This run uses the ASAP7 PDK with modified .lib files. The gates' delay, capacitance and power values were changed, so the results differ from those of the original ASAP7. The other PDK files (.lef, .gds, wire RC) are unchanged.

<file path="config.mk">
export PLATFORM = asap7
export DESIGN_NAME = fb_rect_writer_flat
export DESIGN_NICKNAME = d
export VERILOG_FILES = /design/src/rtl/fb_rect_writer_if.sv /design/src/rtl/fb_rect_writer.sv /design/src/flat_wrapper.sv
export SDC_FILE = /design/constraint.sdc
export NUM_CORES = 1
export LEC_CHECK = 0
export ABC_AREA = 0
export BUFFER_PORTS_ARGS = -buffer_cell BUFx2_ASAP7_75t_R
export CAP_MARGIN = 20
export CELL_PAD_IN_SITES_DETAIL_PLACEMENT = 1
export CELL_PAD_IN_SITES_GLOBAL_PLACEMENT = 2
export CORE_ASPECT_RATIO = 0.7
export CORE_MARGIN = 1.2
export CORE_UTILIZATION = 34
export CORNER = TC
export DETAILED_ROUTE_END_ITERATION = 10
export MAX_ROUTING_LAYER = M5
export PLACE_DENSITY = 0.75
export SYNTH_ARGS = -nofsm -noshare
export SYNTH_HDL_FRONTEND = slang
export SYNTH_SLANG_ARGS = --single-unit
export TC_NLDM_LIB_FILES = /design/modified/asap7sc7p5t_AO_RVT_TT_nldm_211120.lib /design/modified/asap7sc7p5t_INVBUF_RVT_TT_nldm_220122.lib /design/modified/asap7sc7p5t_OA_RVT_TT_nldm_211120.lib /design/modified/asap7sc7p5t_SIMPLE_RVT_TT_nldm_211120.lib /design/modified/asap7sc7p5t_SEQ_RVT_TT_nldm_220123.lib
</file>
<file path="constraint.sdc">
# times in ps, capacitances in fF
create_clock -name clock -period 410 [get_ports clock]
set_input_delay 20.5 -clock clock [delete_from_list [all_inputs] [get_ports clock]]
set_output_delay 20.5 -clock clock [all_outputs]
set_load 1 [all_outputs]
</file>
<file path="src/rtl/fb_rect_writer_if.sv">
// Command and block-RAM write bundle for fb_rect_writer.
// The master issues rectangle commands; the slave (the engine) drives the write port and status.
interface fb_rect_writer_if #(
    parameter int COORD_W = 8,
    parameter int SIZE_W  = 9,
    parameter int COLOR_W = 15
);
    logic                 cmd_valid;
    logic                 cmd_ready;
    logic [COORD_W-1:0]   cmd_x;
    logic [COORD_W-1:0]   cmd_y;
    logic [SIZE_W-1:0]    cmd_w;
    logic [SIZE_W-1:0]    cmd_h;
    logic [COLOR_W-1:0]   cmd_color;
    logic [2*COORD_W-1:0] wr_address;
    logic [COLOR_W-1:0]   wr_data;
    logic                 wr_en;
    logic                 busy;
    logic                 done;

    // Handshake: a command transfers on a rising clock edge where cmd_valid and cmd_ready
    // are both high. cmd_ready is registered and depends only on engine state, never on
    // cmd_valid. Command fields are sampled only on the transfer edge.
    modport master (
        output cmd_valid, cmd_x, cmd_y, cmd_w, cmd_h, cmd_color,
        input  cmd_ready, wr_address, wr_data, wr_en, busy, done
    );

    modport slave (
        input  cmd_valid, cmd_x, cmd_y, cmd_w, cmd_h, cmd_color,
        output cmd_ready, wr_address, wr_data, wr_en, busy, done
    );
endinterface

</file>
<file path="src/rtl/fb_rect_writer.sv">
// Rectangle-fill write engine for the 256x256 RGB555 scan-out framebuffer, addresses {col,row}.
// Optional FB_VBLANK_GATE_EN restricts writes to cycles where the synchronized vblank is high.
module fb_rect_writer #(
    parameter int COORD_W = 8,
    parameter int SIZE_W  = 9,
    parameter int COLOR_W = 15
) (
    input  logic            clock,
    input  logic            reset,
    input  logic            vblank,
    fb_rect_writer_if.slave bus,
    output logic [1:0]      debug_state
);
    typedef enum logic [1:0] {
        IDLE = 2'd0,
        FILL = 2'd1,
        DONE = 2'd2
    } state_t;

    localparam logic [SIZE_W-1:0] MAX_SPAN = SIZE_W'(1) << COORD_W;

    state_t state, state_n;

    logic [COORD_W-1:0]   x_q, y_q, w_m1, h_m1, cx, cy;
    logic [COORD_W-1:0]   x_n, y_n, w_m1_n, h_m1_n, cx_n, cy_n;
    logic [COLOR_W-1:0]   color_q, color_n;
    logic [2*COORD_W-1:0] addr_q, addr_n;
    logic [COLOR_W-1:0]   data_q, data_n;
    logic                 wr_en_q, wr_en_n;
    logic                 done_q, done_n;
    logic                 busy_q, busy_n;
    logic                 ready_q, ready_n;
    logic [COORD_W-1:0]   col_n, row_n;
    logic [SIZE_W-1:0]    w_span, h_span;
    logic                 accept;
    logic                 last_pixel;
    logic                 write_ok;

`ifdef FB_VBLANK_GATE_EN
    logic [1:0] vblank_sync;

    always_ff @(posedge clock) begin
        if (!reset) begin
            vblank_sync <= '0;
        end else begin
            vblank_sync <= {vblank_sync[0], vblank};
        end
    end

    assign write_ok = vblank_sync[1];
`else
    logic unused_vblank;

    assign unused_vblank = vblank;
    assign write_ok      = 1'b1;
`endif

    // Spans above 256 collapse to a full axis; stored as span-1 so 256 fits in COORD_W bits.
    assign w_span     = (bus.cmd_w > MAX_SPAN) ? MAX_SPAN : bus.cmd_w;
    assign h_span     = (bus.cmd_h > MAX_SPAN) ? MAX_SPAN : bus.cmd_h;
    assign accept     = bus.cmd_valid && ready_q;
    assign last_pixel = (cx == w_m1) && (cy == h_m1);

    // The output registers always present pixel (cx,cy); wr_en_q says it is written this cycle.
    always_comb begin
        state_n = state;
        x_n     = x_q;
        y_n     = y_q;
        w_m1_n  = w_m1;
        h_m1_n  = h_m1;
        color_n = color_q;
        cx_n    = cx;
        cy_n    = cy;
        addr_n  = addr_q;
        data_n  = data_q;
        wr_en_n = 1'b0;
        done_n  = 1'b0;
        busy_n  = 1'b1;
        ready_n = 1'b0;
        col_n   = '0;
        row_n   = '0;

        unique case (state)
            IDLE: begin
                busy_n  = 1'b0;
                ready_n = 1'b1;
                if (accept) begin
                    x_n     = bus.cmd_x;
                    y_n     = bus.cmd_y;
                    w_m1_n  = COORD_W'(w_span - SIZE_W'(1));
                    h_m1_n  = COORD_W'(h_span - SIZE_W'(1));
                    color_n = bus.cmd_color;
                    cx_n    = '0;
                    cy_n    = '0;
                    busy_n  = 1'b1;
                    ready_n = 1'b0;
                    if (bus.cmd_w == '0 || bus.cmd_h == '0) begin
                        state_n = DONE;
                        done_n  = 1'b1;
                    end else begin
                        state_n = FILL;
                        wr_en_n = write_ok;
                        addr_n  = {bus.cmd_x, bus.cmd_y};
                        data_n  = bus.cmd_color;
                    end
                end
            end
            FILL: begin
                wr_en_n = write_ok;
                if (wr_en_q) begin
                    if (last_pixel) begin
                        state_n = DONE;
                        wr_en_n = 1'b0;
                        done_n  = 1'b1;
                    end else begin
                        if (cx == w_m1) begin
                            cx_n = '0;
                            cy_n = cy + COORD_W'(1);
                        end else begin
                            cx_n = cx + COORD_W'(1);
                        end
                        // Coordinates wrap per axis by plain COORD_W-bit addition.
                        col_n  = x_q + cx_n;
                        row_n  = y_q + cy_n;
                        addr_n = {col_n, row_n};
                    end
                end
            end
            DONE: begin
                state_n = IDLE;
                busy_n  = 1'b0;
                ready_n = 1'b1;
            end
            default: begin
                state_n = IDLE;
            end
        endcase
    end

    always_ff @(posedge clock) begin
        if (!reset) begin
            state   <= IDLE;
            x_q     <= '0;
            y_q     <= '0;
            w_m1    <= '0;
            h_m1    <= '0;
            color_q <= '0;
            cx      <= '0;
            cy      <= '0;
            addr_q  <= '0;
            data_q  <= '0;
            wr_en_q <= 1'b0;
            done_q  <= 1'b0;
            busy_q  <= 1'b0;
            ready_q <= 1'b1;
        end else begin
            state   <= state_n;
            x_q     <= x_n;
            y_q     <= y_n;
            w_m1    <= w_m1_n;
            h_m1    <= h_m1_n;
            color_q <= color_n;
            cx      <= cx_n;
            cy      <= cy_n;
            addr_q  <= addr_n;
            data_q  <= data_n;
            wr_en_q <= wr_en_n;
            done_q  <= done_n;
            busy_q  <= busy_n;
            ready_q <= ready_n;
        end
    end

    assign bus.cmd_ready  = ready_q;
    assign bus.wr_address = addr_q;
    assign bus.wr_data    = data_q;
    assign bus.wr_en      = wr_en_q;
    assign bus.busy       = busy_q;
    assign bus.done       = done_q;
    assign debug_state    = state;
endmodule

</file>
<file path="src/flat_wrapper.sv">
// flat-port wrapper written by rule: the top's interface ports become plain ports
module fb_rect_writer_flat 
#(
    parameter int COORD_W = 8,
    parameter int SIZE_W  = 9,
    parameter int COLOR_W = 15
)
  (clock, reset, vblank, debug_state, bus_cmd_valid, bus_cmd_x, bus_cmd_y, bus_cmd_w, bus_cmd_h, bus_cmd_color, bus_cmd_ready, bus_wr_address, bus_wr_data, bus_wr_en, bus_busy, bus_done);
  fb_rect_writer_if #(.COORD_W(COORD_W), .SIZE_W(SIZE_W), .COLOR_W(COLOR_W)) bus_i ();
  input  logic clock;
  input  logic reset;
  input  logic vblank;
  output logic [1:0] debug_state;
  input wire logic [$bits(bus_i.cmd_valid)-1:0] bus_cmd_valid;
  input wire logic [$bits(bus_i.cmd_x)-1:0] bus_cmd_x;
  input wire logic [$bits(bus_i.cmd_y)-1:0] bus_cmd_y;
  input wire logic [$bits(bus_i.cmd_w)-1:0] bus_cmd_w;
  input wire logic [$bits(bus_i.cmd_h)-1:0] bus_cmd_h;
  input wire logic [$bits(bus_i.cmd_color)-1:0] bus_cmd_color;
  output wire logic [$bits(bus_i.cmd_ready)-1:0] bus_cmd_ready;
  output wire logic [$bits(bus_i.wr_address)-1:0] bus_wr_address;
  output wire logic [$bits(bus_i.wr_data)-1:0] bus_wr_data;
  output wire logic [$bits(bus_i.wr_en)-1:0] bus_wr_en;
  output wire logic [$bits(bus_i.busy)-1:0] bus_busy;
  output wire logic [$bits(bus_i.done)-1:0] bus_done;
  assign bus_i.cmd_valid = bus_cmd_valid;
  assign bus_i.cmd_x = bus_cmd_x;
  assign bus_i.cmd_y = bus_cmd_y;
  assign bus_i.cmd_w = bus_cmd_w;
  assign bus_i.cmd_h = bus_cmd_h;
  assign bus_i.cmd_color = bus_cmd_color;
  assign bus_cmd_ready = bus_i.cmd_ready;
  assign bus_wr_address = bus_i.wr_address;
  assign bus_wr_data = bus_i.wr_data;
  assign bus_wr_en = bus_i.wr_en;
  assign bus_busy = bus_i.busy;
  assign bus_done = bus_i.done;
  fb_rect_writer #(.COORD_W(COORD_W), .SIZE_W(SIZE_W), .COLOR_W(COLOR_W)) u_core (.clock(clock), .reset(reset), .vblank(vblank), .bus(bus_i), .debug_state(debug_state));
endmodule
</file>
<file path="asap7_excerpts/config.mk">
# Excerpt of asap7/config.mk
# The design's config.mk overrides what is set with ?=.
export DONT_USE_CELLS          = *x1p*_ASAP7* *xp*_ASAP7*
export DONT_USE_CELLS          += SDF* ICG*
export IO_PLACER_H             ?= M4
export IO_PLACER_V             ?= M5
export PLACE_DENSITY ?= 0.60
export MIN_ROUTING_LAYER       ?= M2
export MIN_CLK_ROUTING_LAYER   ?= M4
export MAX_ROUTING_LAYER       ?= M7
</file>
<file path="asap7_excerpts/tech.lef">
# Excerpt of asap7/lef/asap7_tech_1x_201209.lef
LAYER M2
  TYPE ROUTING ;
  DIRECTION HORIZONTAL ;
  WIDTH 0.018 ;
  PITCH 0.045 0.036 ;
END M2
LAYER M3
  TYPE ROUTING ;
  DIRECTION VERTICAL ;
  PITCH 0.036 ;
  WIDTH 0.018 ;
END M3
LAYER M4
  TYPE ROUTING ;
  DIRECTION HORIZONTAL ;
  PITCH 0.048 ;
  WIDTH 0.024 ;
END M4
LAYER M5
  TYPE ROUTING ;
  DIRECTION VERTICAL ;
  PITCH 0.048 ;
  WIDTH 0.024 ;
END M5
LAYER M6
  TYPE ROUTING ;
  DIRECTION HORIZONTAL ;
  PITCH 0.064 ;
  WIDTH 0.032 ;
END M6
LAYER M7
  TYPE ROUTING ;
  DIRECTION VERTICAL ;
  PITCH 0.064 ;
  WIDTH 0.032 ;
  TYPE ROUTING ;
  DIRECTION VERTICAL ;
END M7
# Excerpt of asap7/lef/asap7sc7p5t_28_R_1x_220121a.lef
SITE asap7sc7p5t
  CLASS CORE ;
  SIZE 0.054 BY 0.270 ;
END asap7sc7p5t
</file>
<file path="asap7_excerpts/setRC.tcl">
# Excerpt of asap7/setRC.tcl
# kohm/um and fF/um, for estimates until the routed wires are extracted.
set_layer_rc -layer M2 -resistance 4.62311E-02 -capacitance 1.84542E-01
set_layer_rc -layer M3 -resistance 3.63251E-02 -capacitance 1.53955E-01
set_layer_rc -layer M4 -resistance 2.03083E-02 -capacitance 1.89434E-01
set_layer_rc -layer M5 -resistance 1.93005E-02 -capacitance 1.71593E-01
set_layer_rc -layer M6 -resistance 1.18619E-02 -capacitance 1.76146E-01
set_layer_rc -layer M7 -resistance 1.25311E-02 -capacitance 1.47030E-01
set_wire_rc -signal -resistance 3.23151E-02 -capacitance 1.73323E-01
set_wire_rc -clock -resistance 5.13971E-02 -capacitance 1.44549E-01
</file>
<file path="asap7_excerpts/modified/cells.lib">
/* modified .lib: these are not the original PDK's values */
/* An excerpt, not the whole library; the values are the modified ones that the flow read. Cells:
   for some kinds of gate, the type with the most total area after synthesis (run 1). Some cells of
   the worst setup path after layout (run 1) are included. Some of that path's arcs have their delay
   table, with only the index points near the path's slews and loads. Where several tables fit an
   arc's edges, the slowest sets its delay; tables that set no delay on this path are left out.
   Further tables are examples, with their first few index points only. Units and nominal
   conditions, the same in each file, are given once. Other cells, attributes and tables are
   omitted. */
/* /design/modified/asap7sc7p5t_AO_RVT_TT_nldm_211120.lib (modified) */
library (asap7sc7p5t_AO_RVT_TT_nldm_211120) {
  delay_model : table_lookup;
  capacitive_load_unit (1,ff);
  leakage_power_unit : "1pW";
  time_unit : "1ps";
  voltage_unit : "1V";
  nom_voltage : 0.7;
  lu_table_template (delay_template_7x7_x1) {
    variable_1 : input_net_transition;
    variable_2 : total_output_net_capacitance;
  }
  cell (AO21x1_ASAP7_75t_R) {
    area : 0.08748;
    leakage_power () {
      value : 64.3065;
    }
    pin (Y) {
      direction : output;
      function : "(A1 * A2) + (B)";
    }
    pin (A1) {
      direction : input;
      capacitance : 0.578266;
    }
    pin (A2) {
      direction : input;
      capacitance : 0.592821;
    }
    pin (B) {
      direction : input;
      capacitance : 0.593566;
    }
  }
  cell (AO221x1_ASAP7_75t_R) {
    area : 0.1458;
    pin (Y) {
      direction : output;
      function : "(A1 * A2) + (B1 * B2) + (C)";
      timing () {
        related_pin : "B1";
        timing_sense : positive_unate;
        timing_type : combinational;
        when : "(A1 * !A2 * B2 * !C)";
        cell_rise (delay_template_7x7_x1) {
          index_1 ("5, 10, 20");
          index_2 ("0.72, 1.44, 2.88, 5.76");
          values ( \
            "25.5848, 29.7498, 36.9222, 50.027", \
            "27.1716, 31.3286, 38.4986, 51.6096", \
            "30.7094, 34.8504, 42.0214, 55.1543" \
          );
        }
      }
    }
    pin (A1) {
      direction : input;
      capacitance : 0.490786;
    }
    pin (A2) {
      direction : input;
      capacitance : 0.45511;
    }
    pin (B1) {
      direction : input;
      capacitance : 0.538549;
    }
    pin (B2) {
      direction : input;
      capacitance : 0.504352;
    }
    pin (C) {
      direction : input;
      capacitance : 0.500924;
    }
  }
}
/* /design/modified/asap7sc7p5t_INVBUF_RVT_TT_nldm_220122.lib (modified) */
library (asap7sc7p5t_INVBUF_RVT_TT_nldm_211120) {
  lu_table_template (delay_template_7x7_x1) {
    variable_1 : input_net_transition;
    variable_2 : total_output_net_capacitance;
  }
  cell (BUFx2_ASAP7_75t_R) {
    area : 0.0729;
    leakage_power () {
      value : 129.605;
    }
    pin (Y) {
      direction : output;
      function : "A";
    }
    pin (A) {
      direction : input;
      capacitance : 0.454137;
    }
  }
  cell (BUFx3_ASAP7_75t_R) {
    area : 0.08748;
    pin (Y) {
      direction : output;
      function : "A";
      timing () {
        related_pin : "A";
        timing_sense : positive_unate;
        timing_type : combinational;
        cell_rise (delay_template_7x7_x1) {
          index_1 ("40, 80");
          index_2 ("1.44, 2.88, 5.76");
          values ( \
            "30.24, 33.1214, 38.1488", \
            "38.5663, 41.6046, 46.6786" \
          );
        }
      }
    }
    pin (A) {
      direction : input;
      capacitance : 0.535152;
    }
  }
  cell (INVx1_ASAP7_75t_R) {
    area : 0.04374;
    leakage_power () {
      value : 42.9734;
    }
    pin (Y) {
      direction : output;
      function : "!A";
      timing () {
        related_pin : "A";
        timing_sense : negative_unate;
        timing_type : combinational;
        cell_rise (delay_template_7x7_x1) {
          index_1 ("5, 10, 20");
          index_2 ("0.72, 1.44, 2.88");
          values ( \
            "4.62779, 6.59364, 10.4356", \
            "5.82857, 7.78265, 11.5996", \
            "7.76744, 10.23, 14.1803" \
          );
        }
      }
    }
    pin (A) {
      direction : input;
      capacitance : 0.607529;
    }
  }
}
/* /design/modified/asap7sc7p5t_OA_RVT_TT_nldm_211120.lib (modified) */
library (asap7sc7p5t_OA_RVT_TT_nldm_211120) {
  lu_table_template (delay_template_7x7_x1) {
    variable_1 : input_net_transition;
    variable_2 : total_output_net_capacitance;
  }
  power_lut_template (power_template_7x7_x1) {
    variable_1 : input_transition_time;
    variable_2 : total_output_net_capacitance;
  }
  cell (OA211x2_ASAP7_75t_R) {
    area : 0.11664;
    leakage_power () {
      value : 115.666;
    }
    pin (Y) {
      direction : output;
      function : "(A1 * B * C) + (A2 * B * C)";
      internal_power () {
        related_pin : "C";
        when : "(!A1 * A2 * B)";
        rise_power (power_template_7x7_x1) {
          index_1 ("5, 10");
          index_2 ("1.44, 2.88, 5.76");
          values ( \
            "0.105822, 0.109298, 0.113739", \
            "0.104713, 0.108267, 0.113014" \
          );
        }
      }
    }
    pin (A1) {
      direction : input;
      capacitance : 0.502735;
    }
    pin (A2) {
      direction : input;
      capacitance : 0.532415;
    }
    pin (B) {
      direction : input;
      capacitance : 0.405626;
    }
    pin (C) {
      direction : input;
      capacitance : 0.416588;
    }
  }
  cell (OA21x2_ASAP7_75t_R) {
    area : 0.10206;
    pin (Y) {
      direction : output;
      function : "(A1 * B) + (A2 * B)";
      timing () {
        related_pin : "A2";
        timing_sense : positive_unate;
        timing_type : combinational;
        cell_fall (delay_template_7x7_x1) {
          index_1 ("10, 20, 40, 80");
          index_2 ("1.44, 2.88");
          values ( \
            "24.8617, 28.2915", \
            "27.9808, 31.4093", \
            "33.9392, 37.3875", \
            "42.4998, 46.1604" \
          );
        }
      }
    }
    pin (A1) {
      direction : input;
      capacitance : 0.571325;
    }
    pin (A2) {
      direction : input;
      capacitance : 0.602438;
    }
    pin (B) {
      direction : input;
      capacitance : 0.589834;
    }
  }
}
/* /design/modified/asap7sc7p5t_SIMPLE_RVT_TT_nldm_211120.lib (modified) */
library (asap7sc7p5t_SIMPLE_RVT_TT_nldm_211120) {
  lu_table_template (delay_template_7x7_x1) {
    variable_1 : input_net_transition;
    variable_2 : total_output_net_capacitance;
  }
  power_lut_template (power_template_7x7_x1) {
    variable_1 : input_transition_time;
    variable_2 : total_output_net_capacitance;
  }
  cell (AND2x2_ASAP7_75t_R) {
    area : 0.08748;
    leakage_power () {
      value : 146.79;
    }
    pin (Y) {
      direction : output;
      function : "(A * B)";
    }
    pin (A) {
      direction : input;
      capacitance : 0.410827;
    }
    pin (B) {
      direction : input;
      capacitance : 0.447374;
    }
  }
  cell (AND4x1_ASAP7_75t_R) {
    area : 0.10206;
    pin (Y) {
      direction : output;
      function : "(A * B * C * D)";
      timing () {
        related_pin : "D";
        timing_sense : positive_unate;
        timing_type : combinational;
        cell_rise (delay_template_7x7_x1) {
          index_1 ("20, 40");
          index_2 ("2.88, 5.76, 11.52, 23.04");
          values ( \
            "40.162, 51.5804, 73.1024, 115.455", \
            "42.6545, 54.0987, 75.63, 117.985" \
          );
        }
      }
    }
    pin (A) {
      direction : input;
      capacitance : 0.505427;
    }
    pin (B) {
      direction : input;
      capacitance : 0.469643;
    }
    pin (C) {
      direction : input;
      capacitance : 0.466908;
    }
    pin (D) {
      direction : input;
      capacitance : 0.482612;
    }
  }
  cell (MAJx2_ASAP7_75t_R) {
    area : 0.13122;
    leakage_power () {
      value : 171.078;
    }
    pin (Y) {
      direction : output;
      function : "(A * B) + (A * C) + (B * C)";
      timing () {
        related_pin : "A";
        timing_sense : positive_unate;
        timing_type : combinational;
        cell_rise (delay_template_7x7_x1) {
          index_1 ("5, 10");
          index_2 ("1.44, 2.88, 5.76");
          values ( \
            "14.1742, 16.6894, 20.96", \
            "15.1391, 17.6493, 21.9196" \
          );
        }
      }
    }
    pin (A) {
      direction : input;
      capacitance : 0.693237;
    }
    pin (B) {
      direction : input;
      capacitance : 1.30814;
    }
    pin (C) {
      direction : input;
      capacitance : 1.11245;
    }
  }
  cell (NAND2x1_ASAP7_75t_R) {
    area : 0.08748;
    leakage_power () {
      value : 85.7614;
    }
    pin (Y) {
      direction : output;
      function : "(!A) + (!B)";
    }
    pin (A) {
      direction : input;
      capacitance : 1.0595;
    }
    pin (B) {
      direction : input;
      capacitance : 1.05965;
    }
  }
  cell (NAND3x1_ASAP7_75t_R) {
    area : 0.16038;
    pin (Y) {
      direction : output;
      function : "(!A) + (!B) + (!C)";
      timing () {
        related_pin : "A";
        timing_sense : negative_unate;
        timing_type : combinational;
        cell_fall (delay_template_7x7_x1) {
          index_1 ("20, 40, 80");
          index_2 ("1.44, 2.88");
          values ( \
            "15.2807, 20.4664", \
            "19.3827, 26.2619", \
            "23.9431, 33.3743" \
          );
        }
      }
    }
    pin (A) {
      direction : input;
      capacitance : 1.38413;
    }
    pin (B) {
      direction : input;
      capacitance : 1.34855;
    }
    pin (C) {
      direction : input;
      capacitance : 1.29256;
    }
  }
  cell (NOR2x1_ASAP7_75t_R) {
    area : 0.08748;
    leakage_power () {
      value : 64.009;
    }
    pin (Y) {
      direction : output;
      function : "(!A * !B)";
      timing () {
        related_pin : "A";
        timing_sense : negative_unate;
        timing_type : combinational;
        cell_rise (delay_template_7x7_x1) {
          index_1 ("5, 10, 20");
          index_2 ("0.72, 1.44, 2.88");
          values ( \
            "8.9263, 11.6247, 16.9406", \
            "10.3724, 13.0921, 18.4357", \
            "12.6685, 15.6948, 21.067" \
          );
        }
      }
    }
    pin (A) {
      direction : input;
      capacitance : 1.15156;
    }
    pin (B) {
      direction : input;
      capacitance : 1.16976;
    }
  }
  cell (OR3x1_ASAP7_75t_R) {
    area : 0.08748;
    leakage_power () {
      value : 85.9443;
    }
    pin (Y) {
      direction : output;
      function : "(A) + (B) + (C)";
      timing () {
        related_pin : "C";
        timing_sense : positive_unate;
        timing_type : combinational;
        cell_fall (delay_template_7x7_x1) {
          index_1 ("5, 10, 20");
          index_2 ("0.72, 1.44, 2.88");
          values ( \
            "20.9704, 23.6518, 28.108", \
            "21.8055, 24.5031, 28.9657", \
            "23.3719, 26.0657, 30.5099" \
          );
        }
      }
    }
    pin (A) {
      direction : input;
      capacitance : 0.532358;
    }
    pin (B) {
      direction : input;
      capacitance : 0.497756;
    }
    pin (C) {
      direction : input;
      capacitance : 0.498013;
    }
  }
  cell (XNOR2x1_ASAP7_75t_R) {
    area : 0.17496;
    pin (Y) {
      direction : output;
      function : "(A * B) + (!A * !B)";
      timing () {
        related_pin : "A";
        timing_sense : positive_unate;
        timing_type : combinational;
        when : "B";
        cell_rise (delay_template_7x7_x1) {
          index_1 ("20, 40, 80");
          index_2 ("0.72, 1.44");
          values ( \
            "24.5183, 26.644", \
            "29.8772, 32.1675", \
            "37.3826, 39.6312" \
          );
        }
      }
    }
    pin (A) {
      direction : input;
      capacitance : 1.67152;
    }
    pin (B) {
      direction : input;
      capacitance : 1.66799;
    }
  }
  cell (XNOR2x2_ASAP7_75t_R) {
    area : 0.16038;
    leakage_power () {
      value : 203.422;
    }
    pin (Y) {
      direction : output;
      function : "(A * B) + (!A * !B)";
      internal_power () {
        related_pin : "B";
        when : "!A";
        rise_power (power_template_7x7_x1) {
          index_1 ("5, 10, 20");
          index_2 ("1.44, 2.88");
          values ( \
            "0.323196, 0.328369", \
            "0.320583, 0.325542", \
            "0.316735, 0.321694" \
          );
        }
      }
    }
    pin (A) {
      direction : input;
      capacitance : 1.06992;
    }
    pin (B) {
      direction : input;
      capacitance : 1.03438;
    }
  }
}
/* /design/modified/asap7sc7p5t_SEQ_RVT_TT_nldm_220123.lib (modified) */
library (asap7sc7p5t_SEQ_RVT_TT_nldm_220123) {
  lu_table_template (delay_template_7x7) {
    variable_1 : input_net_transition;
    variable_2 : total_output_net_capacitance;
  }
  power_lut_template (passive_power_template_7x1) {
    variable_1 : input_transition_time;
  }
  cell (DFFHQNx1_ASAP7_75t_R) {
    area : 0.2916;
    leakage_power () {
      value : 133.247;
    }
    pin (QN) {
      direction : output;
      function : "IQN";
      timing () {
        related_pin : "CLK";
        timing_sense : non_unate;
        timing_type : rising_edge;
        cell_rise (delay_template_7x7) {
          index_1 ("20, 40");
          index_2 ("2.88, 5.76");
          values ( \
            "48.5149, 58.4951", \
            "52.5715, 62.5484" \
          );
        }
      }
    }
    pin (CLK) {
      direction : input;
      capacitance : 0.469989;
      internal_power () {
        when : "(!D * !QN)";
        fall_power (passive_power_template_7x1) {
          index_1 ("5, 10, 20");
          values ( \
            "0.476285, 0.473436, 0.46854" \
          );
        }
      }
    }
    pin (D) {
      direction : input;
      capacitance : 0.553234;
    }
    ff (IQN,IQNN) {
      clocked_on : "CLK";
      next_state : "!D";
    }
  }
}
</file>
# results with the modified .lib
* Yosys cells after proc, flatten, opt, wreduce, memory -nomap -nowiden *
Cells that the tools add are included.

operators by class
  $add $sub $neg = 6
  shift operators = 0
  $mul = 0
  bitwise gates (word level) = 1
  magnitude comparators = 2
  multiplexer cells = 41
  equal/unequal tests = 9
  reduce and logical (&&, ||, !) cells = 12
  div/mod/pow operators = 0

operators by type and width
  operator               number
  $mux W8                15
  $mux W16               4
  $pmux W16 S2           1
  $pmux W8 S2            2
  $gt A9 B9 Y1 const B   2
  $logic_not A9 Y1       2
  $add A8 B1 Y8 const B  2
  $add A8 B8 Y8          2
  $eq A8 B8 Y1           2
  $sub A8 B1 Y8 const B  2
  $mux W1                10
  $mux W2                4
  $pmux W1 S2            4
  $ne A2 B1 Y1 const B   3
  $reduce_and A3 Y1      2
  $reduce_and A5 Y1      1
  $ne A2 B2 Y1 const B   2
  $pmux W2 S2            1
  $reduce_and A4 Y1      1
  $eq A2 B1 Y1 const B   1
  $eq A2 B2 Y1 const B   1
  $logic_and A1 B1 Y1    2
  $logic_not A2 Y1       1
  $reduce_and A2 Y1      1
  other kinds (3)        3

word-level totals
  ROM bits = 0
  bits in writable memories = 0
  logic and storage cells = 84
  output and inout port bits = 37
  bits of input ports = 53
  bits in registers = 85
  bits in latches = 0
  memories kept = 0

* Longest topological paths before layout *
Gate-level depths: netlist (run 1).

  depth after elaboration = 9
  depth in mapped cells = 15

* Worst setup path before layout (run 1) *
No wires, ideal clock.

  kind = reg-to-reg
  start point = reg u_core.cx[0]
  end point = reg u_core.addr_q[14], in the netlist u_core.bus.wr_address[14]
  library setup time = 4.2 ps
  slack = 1.9 ps
  stages on the path, launching flop included = 16
  arrival = 403.9 ps
  data required time = 405.8 ps
  cell sequence = DFFHQNx1 > BUFx12f > XNOR2x1 > AND4x1 > BUFx6f > NAND2x2 > BUFx3 > AND2x2 > FAx1 > MAJx2 > MAJx2 > OA22x2 > AO21x1 > XNOR2x2 > OA211x2 > OA21x2

between the ends
  word-level cells in the longest chain between the ends = 9
  elaborated cells on any way between the ends = 13
  those cells by class = add/sub: 2; eq/ne: 2; mux: 7; reduce/logical: 2

RTL lines
  element                                               RTL line                                                            text
  start: declaration                                    fb_rect_writer.sv:24                                                logic [COORD_W-1:0] x_q, y_q, w_m1, h_m1, cx, cy;
  start signal: assignment                              fb_rect_writer.sv:163                                               cx <= cx_n;
  $add A8 B1 Y8 / $eq A8 B8 Y1 (equally long branches)  fb_rect_writer.sv:120, fb_rect_writer.sv:62, fb_rect_writer.sv:116
  $mux W8                                               fb_rect_writer.sv:116                                               if (cx == w_m1) begin
  $mux W8                                               fb_rect_writer.sv:111                                               if (last_pixel) begin
  $mux W8                                               fb_rect_writer.sv:110                                               if (wr_en_q) begin
  $mux W8                                               fb_rect_writer.sv:83                                                unique case (state)
  $add A8 B8 Y8                                         fb_rect_writer.sv:123                                               col_n = x_q + cx_n;
  $mux W16                                              fb_rect_writer.sv:111
  $mux W16                                              fb_rect_writer.sv:110
  $pmux W16 S2                                          fb_rect_writer.sv:83
  end signal: assignment                                fb_rect_writer.sv:165                                               addr_q <= addr_n;
  end: declaration                                      fb_rect_writer.sv:27                                                logic [2*COORD_W-1:0] addr_q, addr_n;

Parallel ways exist; a longest one is shown, timed or not. The select of a mux whose other input is x is not followed.
A chain may end at the register's enable or synchronous reset.

* Final worst setup path (run 1) *
  start point = reg u_core.w_m1[0]
  end point = reg u_core.addr_q[5], in the netlist u_core.bus.wr_address[5]

between the ends
  word-level cells in the longest chain between the ends = 9
  elaborated cells on any way between the ends = 12
  those cells by class = add/sub: 1; eq/ne: 2; mux: 7; reduce/logical: 2

RTL lines
  element                   RTL line                                     text
  start: declaration        fb_rect_writer.sv:24
  start signal: assignment  fb_rect_writer.sv:160                        w_m1 <= w_m1_n;
  $eq A8 B8 Y1 *            fb_rect_writer.sv:62, fb_rect_writer.sv:116
  $mux W8                   fb_rect_writer.sv:116
  $mux W8                   fb_rect_writer.sv:111
  $mux W8                   fb_rect_writer.sv:110
  $mux W8                   fb_rect_writer.sv:83
  $add A8 B8 Y8             fb_rect_writer.sv:124                        row_n = y_q + cy_n;
  $mux W16                  fb_rect_writer.sv:111
  $mux W16                  fb_rect_writer.sv:110
  $pmux W16 S2              fb_rect_writer.sv:83

Mark *: on every way between the ends. The rest lies on a longest branch, timed or not. The select of a mux whose other input is x is not followed.

* Use of the excerpt's cells after synthesis (run 1) *
instances and area
  cell              number  area (um^2)
  DFFHQNx1          85      24.786
  OA211x2           58      6.765
  XNOR2x2           26      4.170
  NAND2x1           38      3.324
  AO21x1            36      3.149
  INVx1             70      3.062
  OR3x1             30      2.624
  BUFx2             35      2.552
  OA21x2            25      2.552
  XNOR2x1           12      2.100
  AND2x2            22      1.925
  NOR2x1            13      1.137
  MAJx2             8       1.050
  AND4x1            4       0.408
  BUFx3             4       0.350
  NAND3x1           2       0.321
  AO221x1           2       0.292
  other types (24)  136     18.225
  total             606     78.790

* Slew, load and delay along the final worst setup path (run 1) *
Loads are pin plus wire capacitance. Wire resistance can move a delay away from a plain table lookup.

start of the path
  kind = reg-to-reg
  clock arrival at the launching flip-flop = 76.7 ps

arc by arc
  cell      timing arc  edges         input wire delay (ps)  input slew (ps)  fanout  output load (fF)  arc delay (ps)
  DFFHQNx1  CLK -> QN   rise -> rise  0.0                    30.2             3       4.39              55.7
  XNOR2x1   A -> Y      rise -> rise  0.3                    38.5             1       0.70              29.4
  AND4x1    D -> Y      rise -> rise  0.1                    21.2             7       6.76              54.8
  BUFx3     A -> Y      rise -> rise  1.4                    63.6             3       2.36              37.0
  AO221x1   B1 -> Y     rise -> rise  0.1                    15.4             1       1.48              33.4
  NAND3x1   A -> Y      rise -> fall  0.1                    22.3             2       2.37              19.1
  OA21x2    A2 -> Y     fall -> fall  0.4                    25.8             2       1.37              29.5
  OA21x2    A2 -> Y     fall -> fall  0.1                    11.1             3       2.03              26.5
  OA21x2    A2 -> Y     fall -> fall  0.2                    13.4             2       2.25              27.8
  OA21x2    A2 -> Y     fall -> fall  0.2                    14.2             1       0.58              24.1
  OR3x1     C -> Y      fall -> fall  0.0                    8.3              1       0.62              21.1
  AO32x1    B1 -> Y     fall -> fall  0.1                    9.5              1       0.66              32.3

at the end point
  arrival = 470.4 ps
  data required time = 484.1 ps
  slack = 13.7 ps

# results with the modified .lib
==> flow_metrics.py, run 1 <==
metrics = {
    "die": {
        "die-area_um2": 312,
        "dieHeight_um": 15.1,
        "die_w_um": 20.6,
        "initial_core_util_pct": 35.0,
        "core_um2": 225,
        "boundaryPins": 90,
        "rows": 46,
    },
    "clock_network": {
        "worstSkewPairLatency_ps": 78,
        "cts_tree": "built",
        "clock_path_buffers": 2,
        "h-tree-depth": 3,
        "cts-buffers-inserted": 9,
        "root_buffer": "BUFx4",
        "clkTransAtPathRegs_ps": 31,
        "clock_sinks": 85,
    },
    "synth": {
        "ys.flop_type": "DFFHQNx1",
        "ys_types": 41,
        "synthCells": 606,
        "ys_ff_latch": 85,
        "yosysWarningCount": 1,
        "ys_seq_area_share_pct": 31.5,
        "asyncSetResetFlopFracSynth_pct": 0,
        "syn_avg_cell_area_um2": 0.130,
        "syn_area_um2": 78.8,
        "synth_nets": 661,
    },
    "power": {
        "clock_power_share_pct": 26.4,
        "internal_power_uw": 408,
        "swShare_pct": 35.0,
        "power.switching_uw": 220,
        "share_comb_of_total_power_pct": 32.4,
        "pwr-share-seq_pct": 41.2,
        "p_leak_nw": 64.6,
        "p_per_area_nw_per_um2": 6830,
        "ir_drop_mv": 1.73,
    },
    "critical_path": {
        "cp_cell_sequence": "XNOR2x1, AND4x1, BUFx3, AO221x1, NAND3x1, OA21x2, OA21x2, OA21x2, OA21x2, OR3x1, AO32x1",
        "crit_buf_inv": 1,
        "worstPathMaxFanout": 7,
        "worst_path_largest_cell_delay_ps": 56,
        "arrival_ps": 470,
        "r2r-start": "u_core.w_m1[0]",
        "cpLargestDelayFamily": "compound AO/OA/AOI/OAI gates",
        "worst-setup-path-type": "flip-flop to flip-flop",
        "cp-end-kind": "flip-flop",
        "path_common_cell": "OA21x2",
        "startpoint_type": "flip-flop",
        "required_ps": 484,
        "startpoint": "u_core.w_m1[0]",
        "cp_slowest_cell": "DFFHQNx1",
    },
    "timing": {
        "finalSetupTns_ps": 0,
        "tightest_slew_ps": 139,
        "hold_violations": 0,
        "period_share_pct": 96.7,
        "drv_slew": 0,
        "fin_ws_ps": 13.7,
        "timing.final.crit_period_ps": 396,
        "grt_setup_unrepaired": "no",
        "fin_skew_ps": 5.43,
        "max_freq_mhz": 2520,
        "setup_viol": 0,
        "whs_ps": 5.50,
        "max_slew_margin_pct": 56.7,
    },
    "finish": {
        "final_common_cell": "BUFx2",
        "drive_gt1_share_pct": 51.5,
        "postLayoutCoreUtil_pct": 40.8,
        "nNetsFinal": 797,
        "layout_common_cells": "154 x BUFx2, 85 x DFFHQNx1, 70 x INVx1",
        "syn_to_final_growth_pct": 16.8,
        "antenna_cells": 0,
    },
    "global_routing": {
        "gr-total-overflow": 0,
        "grtUsageTotal_pct": 9.77,
        "grt_pass1_vias": 5993,
        "grt_max_degree": 70,
        "grt_pass1_wl_um": 3020,
    },
    "routing": {
        "routed_wl_um": 1890,
        "ant_nets": 0,
        "drt-pass1-iter-count": 4,
        "wl_per_cell_um": 2.25,
        "drc": 0,
        "m4_length_um": 95,
        "vias_per_cell": 6.98,
        "dr_wl_m3_um": 906,
        "drtIter0Drc": 136,
        "wl_m2_um": 797,
        "vias": 5860,
    },
    "hold_path": {
        "hold_path_class": "input port to flip-flop",
        "hp-start": "bus_cmd_valid",
    },
    "run": {
        "drv_cap": 0,
    },
    "placed_design": {
        "io_buffers": 88,
        "dpl.hpwl_um": 1380,
        "place_ws_ps": 13.4,
        "gp_congestion": 0.613,
    },
    "run_status": {
        "status": "completed",
    },
}
-- layer usage --
| metal | global-route usage, % | share of wire [%] |
|---|---|---|
| M7 | - | 0 |
| M6 | - | 0 |
| M5 | 2.55 | 4.8 |
| M4 | 1.90 | 5.0 |
| M3 | 15.1 | 48 |
| M2 | 16.9 | 42 |
-- repair_timing --
action                     CTS  global route
hold endpoints to repair    49             3
setup buffers                0             0
setup endpoints to repair    0             1
hold buffers                63             3
gates resized for setup      0             1
-- through the flow --
stage	power [mW]	instances	area, um2
2_1_floorplan	0.419	606	78.8
3_3_place_gp	0.459	757	85.2
3_5_place_dp	0.462	757	85.2
4_1_cts	0.633	836	91.8
5_1_grt	0.653	839	92.0
6_report	0.628	839	92.0
-- worst paths after layout --
| check | to | slack (ps) | cells after the start |
|---|---|---|---|
| worst max-delay path | u_core.bus.wr_address[5] | 14 | 11 |
| worst min-delay path | u_core.debug_state[1] | 5 | 5 |
| worst min register to register | u_core.bus.wr_address[13] | 49 | 1 |
| worst max register to register | u_core.bus.wr_address[5] | 14 | 11 |
-- power by group through the flow --
stage / Combinational (mW) / Clock, mW / Sequential (mW)
floorplan: 0.157 / 0 / 0.261
global placement: 0.191 / 0 / 0.267
detailed placement: 0.194 / 0 / 0.268
CTS: 0.205 / 0.170 / 0.259
global route: 0.217 / 0.176 / 0.261
finish: 0.204 / 0.166 / 0.259
-- cell families (layout without fill, tap and decap cells) --
kind of cell	Yosys count	in the layout	synth area share (%)
AO/OA/AOI/OAI	168	168	25.1
flip-flops	85	85	31.5
AND/OR/NAND/NOR	157	157	18.3
XOR/XNOR	65	65	13.5
buffers and inverters	121	262	9.86
adder cells (fa/ha/maj)	10	10	1.85
-- final cells by class --
cell class,instances,area [um2]
clock buffer,14,1.87
multi-input combinational,400,46.2
tap,92,2.68
fill,1419,133
inverter,70,3.06
timing repair buffer,176,13.2
clock inverter,2,0.146
sequential,85,24.8
-- state kept, by name, summed over array words and instances (netlist names) --
register / flops
u_core.bus.cmd_ready: 1
u_core.x_q: 8
u_core.cy: 8
u_core.cx: 8
u_core.debug_state: 2
u_core.bus.wr_address: 16
u_core.y_q: 8
u_core.bus.busy: 1
u_core.bus.wr_data: 15
u_core.h_m1: 8
u_core.bus.wr_en: 1
u_core.w_m1: 8
u_core.bus.done: 1
-- synthesized netlist by cell type (2+ instances only) --
| cell | instances | area (um2) |
|---|---|---|
| DFFHQNx1 | 85 | 24.8 |
| AO221x1 | 2 | 0.292 |
| OA21x2 | 25 | 2.55 |
| XNOR2x1 | 12 | 2.10 |
| NOR2x1 | 13 | 1.14 |
| OA31x2 | 2 | 0.437 |
| AOI21x1 | 4 | 0.467 |
| BUFx2 | 35 | 2.55 |
| MAJx2 | 8 | 1.05 |
| BUFx6f | 9 | 1.31 |
| OAI22x1 | 9 | 1.31 |
| OR2x2 | 16 | 1.40 |
| XNOR2x2 | 26 | 4.17 |
| AO32x1 | 6 | 0.700 |
| OA211x2 | 58 | 6.77 |
| AO21x1 | 36 | 3.15 |
| AND2x2 | 22 | 1.92 |
| OR4x1 | 11 | 1.12 |
| NAND2x1 | 38 | 3.32 |
| INVx1 | 70 | 3.06 |
| BUFx4f | 2 | 0.233 |
| NAND3x1 | 2 | 0.321 |
| OAI21x1 | 6 | 0.700 |
| OA22x2 | 3 | 0.437 |
| OR5x1 | 4 | 0.467 |
| XOR2x2 | 26 | 4.17 |
| OR3x1 | 30 | 2.62 |
| AND3x1 | 13 | 1.14 |
| AO31x2 | 2 | 0.467 |
| AOI211x1 | 11 | 1.92 |
| AO21x2 | 2 | 0.204 |
| BUFx3 | 4 | 0.350 |
| AND5x1 | 2 | 0.233 |
| AND4x1 | 4 | 0.408 |
| FAx1 | 2 | 0.408 |
-- tightest hold or removal path: stages --
cell and delay [ps]:
BUFx2 18, BUFx2 22, INVx1 7, OR3x1 12, AOI211x1 17
No activity file was read; power rests on OpenSTA's default activity.
==> run 2: changes to the inputs <==
--- a/config.mk
+++ b/config.mk
@@ -12,11 +12,11 @@
 export CELL_PAD_IN_SITES_GLOBAL_PLACEMENT = 2
 export CORE_ASPECT_RATIO = 0.7
 export CORE_MARGIN = 1.2
-export CORE_UTILIZATION = 34
+export CORE_UTILIZATION = 38
 export CORNER = TC
 export DETAILED_ROUTE_END_ITERATION = 10
 export MAX_ROUTING_LAYER = M5
-export PLACE_DENSITY = 0.75
+export PLACE_DENSITY = 0.79
 export SYNTH_ARGS = -nofsm -noshare
 export SYNTH_HDL_FRONTEND = slang
 export SYNTH_SLANG_ARGS = --single-unit
==> constraint.sdc (replaced) <==
# times in ps, capacitances in fF
create_clock -name clock -period 443 [get_ports clock]
set_input_delay 22.15 -clock clock [delete_from_list [all_inputs] [get_ports clock]]
set_output_delay 22.15 -clock clock [all_outputs]
set_load 1 [all_outputs]
# results with the modified .lib
==> run 2 against run 1 <==
Sequential share of layout area is 0.38 points higher. Setup slack gained 18 ps. Largest cell class unchanged. Largest power group unchanged. Critical path depth is 1 higher. Maximum frequency decreased by 3.6%. Sequential power shrank 7.7%. Highest routed layer unchanged. Count of clock-buffer cells in the layout decreased by 1. Final cell count fell by 1.8%. Combinational power is 10% lower. First-iteration DRC count is 16% lower. Register-to-register slack better by 18 ps. Sequential cell count is the same.
==> flow_metrics.py, run 2 (same netlist as run 1, synthesis figures left out) <==
metrics = {
    "clock_network": {
        "worstSkewPairLatency_ps": 78,
        "root_buffer": "BUFx4",
        "clkTransAtPathRegs_ps": 31,
        "cts_tree": "built",
        "clock_sinks": 85,
        "cts-buffers-inserted": 9,
        "h-tree-depth": 3,
        "clock_path_buffers": 2,
    },
    "finish": {
        "syn_to_final_growth_pct": 15.1,
        "antenna_cells": 0,
        "drive_gt1_share_pct": 50.7,
        "layout_common_cells": "152 x BUFx2, 85 x DFFHQNx1, 70 x INVx1",
        "final_cells": 824,
        "largest_reg_flops": 16,
        "nNetsFinal": 786,
        "final_common_cell": "BUFx2",
    },
    "placed_design": {
        "dp.cells": 744,
        "io_buffers": 88,
        "dpl.hpwl_um": 1320,
        "gp_congestion": 0.566,
        "place_ws_ps": 37.4,
    },
    "timing": {
        "fin_skew_ps": 4.66,
        "finalSetupTns_ps": 0,
        "drv_slew": 0,
        "hold_violations": 0,
        "max_freq_mhz": 2430,
        "max_slew_margin_pct": 49.4,
        "setup_viol": 0,
        "grt_setup_unrepaired": "no",
        "period_share_pct": 92.8,
        "tightest_slew_ps": 162,
        "fin_ws_ps": 32.0,
        "timing.final.crit_period_ps": 411,
    },
    "die": {
        "die_w_um": 19.6,
        "die-area_um2": 283,
        "initial_core_util_pct": 38.7,
        "rows": 44,
        "boundaryPins": 90,
        "dieHeight_um": 14.4,
        "core_um2": 203,
    },
    "global_routing": {
        "gr-total-overflow": 0,
        "grt_pass1_vias": 5744,
        "grt_pass1_wl_um": 2820,
        "grtUsageTotal_pct": 9.97,
        "grt_max_degree": 50,
    },
    "power": {
        "p_leak_nw": 62.6,
        "ir_drop_mv": 1.42,
        "p_per_area_nw_per_um2": 6220,
    },
    "routing": {
        "vias": 5795,
        "drc": 0,
        "ant_nets": 0,
        "wl_per_cell_um": 2.16,
        "drt-pass1-iter-count": 4,
        "routed_wl_um": 1780,
        "vias_per_cell": 7.03,
        "drtIter0Drc": 114,
    },
    "critical_path": {
        "arrival_ps": 489,
        "startpoint_type": "flip-flop",
        "worstPathMaxFanout": 9,
        "worst-setup-path-type": "flip-flop to flip-flop",
        "cp-end-kind": "flip-flop",
        "required_ps": 521,
    },
    "run_status": {
        "status": "completed",
    },
    "hold_path": {
        "hold_path_class": "input port to flip-flop",
    },
    "run": {
        "drv_cap": 0,
    },
}
## run 2: per-layer routing
layer  vias up  track usage (%)  wire length, um
M1        2305                -                -
M2        3205             17.5              769
M3         206             14.9              833
M4          79             2.01               82
M5           0             2.84               90
M6           0                -                0
M7           -                -                0
## run 2: worst max-delay path, cell delays in order (launching register included)
cell	delay, ps
DFFHQNx1	66
XNOR2x1	31
AND4x1	61
NAND2x2	23
AND2x2	29
FAx1	25
MAJx2	23
MAJx2	17
OA22x2	21
AO21x1	19
XNOR2x2	38
OA211x2	31
OA21x2	24
## run 2: where the power goes
| group | internal, mW | total (mW) | switching [mW] |
|---|---|---|---|
| sequential | 0.219 | 0.239 | 0.0205 |
| combinational | 0.0823 | 0.183 | 0.101 |
| clock | 0.0627 | 0.141 | 0.0787 |
| total | 0.364 | 0.564 | 0.200 |
## run 2: final timing paths
| kind | startpoint | end | slack [ps] | depth (start not counted) |
|---|---|---|---|---|
| worst max-delay path | u_core.cx[6] | u_core.bus.wr_address[14] | 32 | 12 |
| worst min-delay path | bus_cmd_h[8] | u_core.h_m1[6] | 5 | 3 |
| worst max register to register | u_core.cx[6] | u_core.bus.wr_address[14] | 32 | 12 |
| worst min register to register | u_core.bus.wr_address[4] | u_core.bus.wr_address[4] | 48 | 1 |
## run 2: cell type report
class | instances | area, um2
Multi-Input combinational cell | 400 | 46.2
Tap cell | 88 | 2.57
Timing Repair Buffer | 165 | 12.3
Clock inverter | 3 | 0.204
Clock buffer | 13 | 1.59
Fill cell | 1324 | 113
Inverter | 70 | 3.06
Sequential cell | 85 | 24.8
## run 2: through the flow
| step | hold WS, ps | cell area (um2) | utilization, % | power, mW |
|---|---|---|---|---|
| final | 5.04 | 90.7 | 44.6 | 0.564 |
| after global routing | 0.595 | 90.7 | 44.6 | 0.588 |
| after CTS | 0.785 | 90.5 | 44.5 | 0.569 |
| after detailed placement | 48.5 | 84.3 | 41.4 | 0.423 |
| after global placement | 49.1 | 84.3 | 41.4 | 0.421 |
| after floorplan | 43.4 | 78.8 | - | 0.387 |
## run 2: what timing repair did
item | CTS | global route
hold endpoints to repair | 45 | 3
hold buffers | 61 | 3
endpoints found under the setup margin | 0 | 0
gates resized for setup | 0 | 0
setup buffers | 0 | 0
==> run 3: changes to the inputs <==
--- a/config.mk
+++ b/config.mk
@@ -17,6 +17,7 @@
 export DETAILED_ROUTE_END_ITERATION = 10
 export MAX_ROUTING_LAYER = M5
 export PLACE_DENSITY = 0.79
+export SETUP_SLACK_MARGIN = 40.0
 export SYNTH_ARGS = -nofsm -noshare
 export SYNTH_HDL_FRONTEND = slang
 export SYNTH_SLANG_ARGS = --single-unit
# results with the modified .lib
==> run 3 against run 2 <==
Count of clock-buffer cells in the layout unchanged. Global-route usage up 0.11 points. Via count is 0.86% higher. Clock skew is 0.86 ps higher. Die area unchanged. Sequential share of layout area increased by 0.11 points. Critical path depth is the same. Power is 2.1% lower. Core utilization is 0.12 points lower. Combinational power about the same. Hold slack better by 0.88 ps. Largest power group unchanged.
==> flow_metrics.py, run 3 (same netlist as run 1, synthesis figures left out) <==
metrics = {
    "critical_path": {
        "path_depth": 12,
        "reg2reg_slack_ps": 52,
        "worst_path_largest_cell_delay_ps": 67,
        "worstPathMaxFanout": 9,
        "arrival_ps": 469,
        "required_ps": 521,
        "cp-end-kind": "flip-flop",
        "reg2reg_depth": 12,
        "crit_buf_inv": 0,
        "cpLargestDelayFamily": "simple AND/OR/NAND/NOR gates",
        "reg2reg_to": "u_core.bus.wr_address[14]",
        "worst-setup-path-type": "flip-flop to flip-flop",
        "startpoint_type": "flip-flop",
        "cp_cell_sequence": "XNOR2x1, AND4x2, NAND2x2, AND2x2, FAx1, MAJx2, MAJx2, OA22x2, AO21x1, XNOR2x2, OA211x2, OA21x2",
        "cp_slowest_cell": "DFFHQNx1",
        "r2r-start": "u_core.cx[1]",
        "path_common_cell": "MAJx2",
    },
    "power": {
        "share_comb_of_total_power_pct": 33.6,
        "ir_drop_mv": 1.37,
        "p_total_uw": 552,
        "internal_power_uw": 354,
        "clock_power_share_pct": 23.0,
        "power.switching_uw": 198,
        "p_leak_nw": 62.2,
        "pwr-share-seq_pct": 43.3,
        "p_per_area_nw_per_um2": 6110,
        "swShare_pct": 35.9,
    },
    "placed_design": {
        "gp_congestion": 0.568,
        "place_ws_ps": 40.6,
        "io_buffers": 88,
        "dpl.hpwl_um": 1330,
    },
    "timing": {
        "setup_viol": 0,
        "hold_violations": 0,
        "drv_slew": 0,
        "finalSetupTns_ps": 0,
        "fin_skew_ps": 5.53,
        "timing.final.crit_period_ps": 391,
        "grt_setup_unrepaired": "no",
        "period_share_pct": 88.3,
        "fin_ws_ps": 51.8,
        "max_freq_mhz": 2560,
        "max_slew_margin_pct": 46.3,
        "tightest_slew_ps": 172,
    },
    "routing": {
        "drt-pass1-iter-count": 2,
        "drtIter0Drc": 86,
        "vias": 5845,
        "routed_wl_um": 1800,
        "ant_nets": 0,
        "wl_per_cell_um": 2.19,
        "vias_per_cell": 7.11,
        "drc": 0,
    },
    "finish": {
        "syn_to_final_growth_pct": 14.8,
        "nNetsFinal": 785,
        "largest_reg_flops": 16,
        "final_common_cell": "BUFx2",
        "layout_common_cells": "150 x BUFx2, 83 x DFFHQNx1, 70 x INVx1",
        "drive_gt1_share_pct": 51.1,
        "antenna_cells": 0,
        "postLayoutCoreUtil_pct": 44.5,
    },
    "clock_network": {
        "cts_tree": "built",
        "cts-buffers-inserted": 9,
        "clock_sinks": 85,
        "h-tree-depth": 3,
        "clock_path_buffers": 2,
        "clkTransAtPathRegs_ps": 29,
        "worstSkewPairLatency_ps": 78,
        "root_buffer": "BUFx4",
    },
    "die": {
        "dieHeight_um": 14.4,
        "core_um2": 203,
        "initial_core_util_pct": 38.7,
        "die-area_um2": 283,
        "rows": 44,
        "die_w_um": 19.6,
        "boundaryPins": 90,
    },
    "global_routing": {
        "grtUsageTotal_pct": 10.1,
        "grt_max_degree": 45,
        "grt_pass1_wl_um": 2870,
        "gr-total-overflow": 0,
        "grt_pass1_vias": 5862,
    },
    "hold_path": {
        "whs_path_depth": 3,
        "hold_end": "u_core.h_m1[1]",
        "hold_path_class": "input port to flip-flop",
        "hp-start": "bus_cmd_h[8]",
    },
    "run_status": {
        "status": "completed",
    },
    "run": {
        "drv_cap": 0,
    },
}
[run 3: worst max-delay path by stage]
stage	slack (ps)	to	from
6_report	52	u_core.bus.wr_address[14]	u_core.cx[1]
5_1_grt	41	u_core.bus.wr_address[14]	u_core.cx[1]
4_1_cts	48	u_core.bus.wr_address[14]	u_core.cx[6]
3_5_place_dp	41	u_core.bus.wr_address[14]	u_core.cx[1]
3_3_place_gp	43	u_core.bus.wr_address[14]	u_core.cx[1]
2_1_floorplan	42	u_core.bus.wr_address[14]	u_core.cx[0]
[run 3: area by class of cell]
type | count | area (um2)
inverters | 70 | 3.06
multi-input cells | 400 | 46.3
clock inverters | 2 | 0.117
well taps | 88 | 2.57
flip-flops and latches | 85 | 24.8
fillers | 1342 | 113
clock buffers | 13 | 1.37
repair buffers | 164 | 12.3
[run 3: metal layers]
| layer | vias to the layer above | GRT usage, % | wire, um | part of all wire, % |
|---|---|---|---|---|
| M1 | 2298 | - | - | - |
| M2 | 3249 | 17.3 | 761 | 42 |
| M3 | 217 | 15.4 | 858 | 48 |
| M4 | 81 | 2.21 | 93 | 5.2 |
| M5 | 0 | 2.78 | 91 | 5.0 |
| M6 | 0 | - | 0 | 0 |
| M7 | - | - | 0 | 0 |
[run 3: power groups by stage]
stage                     Clock, mW  Sequential (mW)  Combinational [mW]
after floorplan                   0            0.242               0.146
after CTS                     0.130            0.240               0.187
after global placement            0            0.248               0.175
after detailed placement          0            0.248               0.177
after global routing          0.136            0.241               0.197
final                         0.127            0.239               0.186
[run 3: worst register-to-register path: stages (launching register included)]
cell,delay [ps]
DFFHQNx1,67
XNOR2x1,32
AND4x2,52
NAND2x2,21
AND2x2,27
FAx1,24
MAJx2,23
MAJx2,17
OA22x2,21
AO21x1,19
XNOR2x2,37
OA211x2,30
OA21x2,24
[run 3: timing repair]
action,4_1_cts,5_1_grt
setup buffers,0,0
gates resized for setup,2,2
gates cloned,0,0
endpoints found under the setup margin,1,1
hold buffers,60,2
endpoints found under the hold margin,45,2
[run 3: through the flow]
step,cells,hold slack (ps),instance area (um2)
detailed placement,745,48.8,84.4
global placement,745,49.4,84.4
CTS,820,1.12,90.3
global route,822,1.04,90.5
floorplan,606,43.4,78.8
finish,822,5.92,90.5
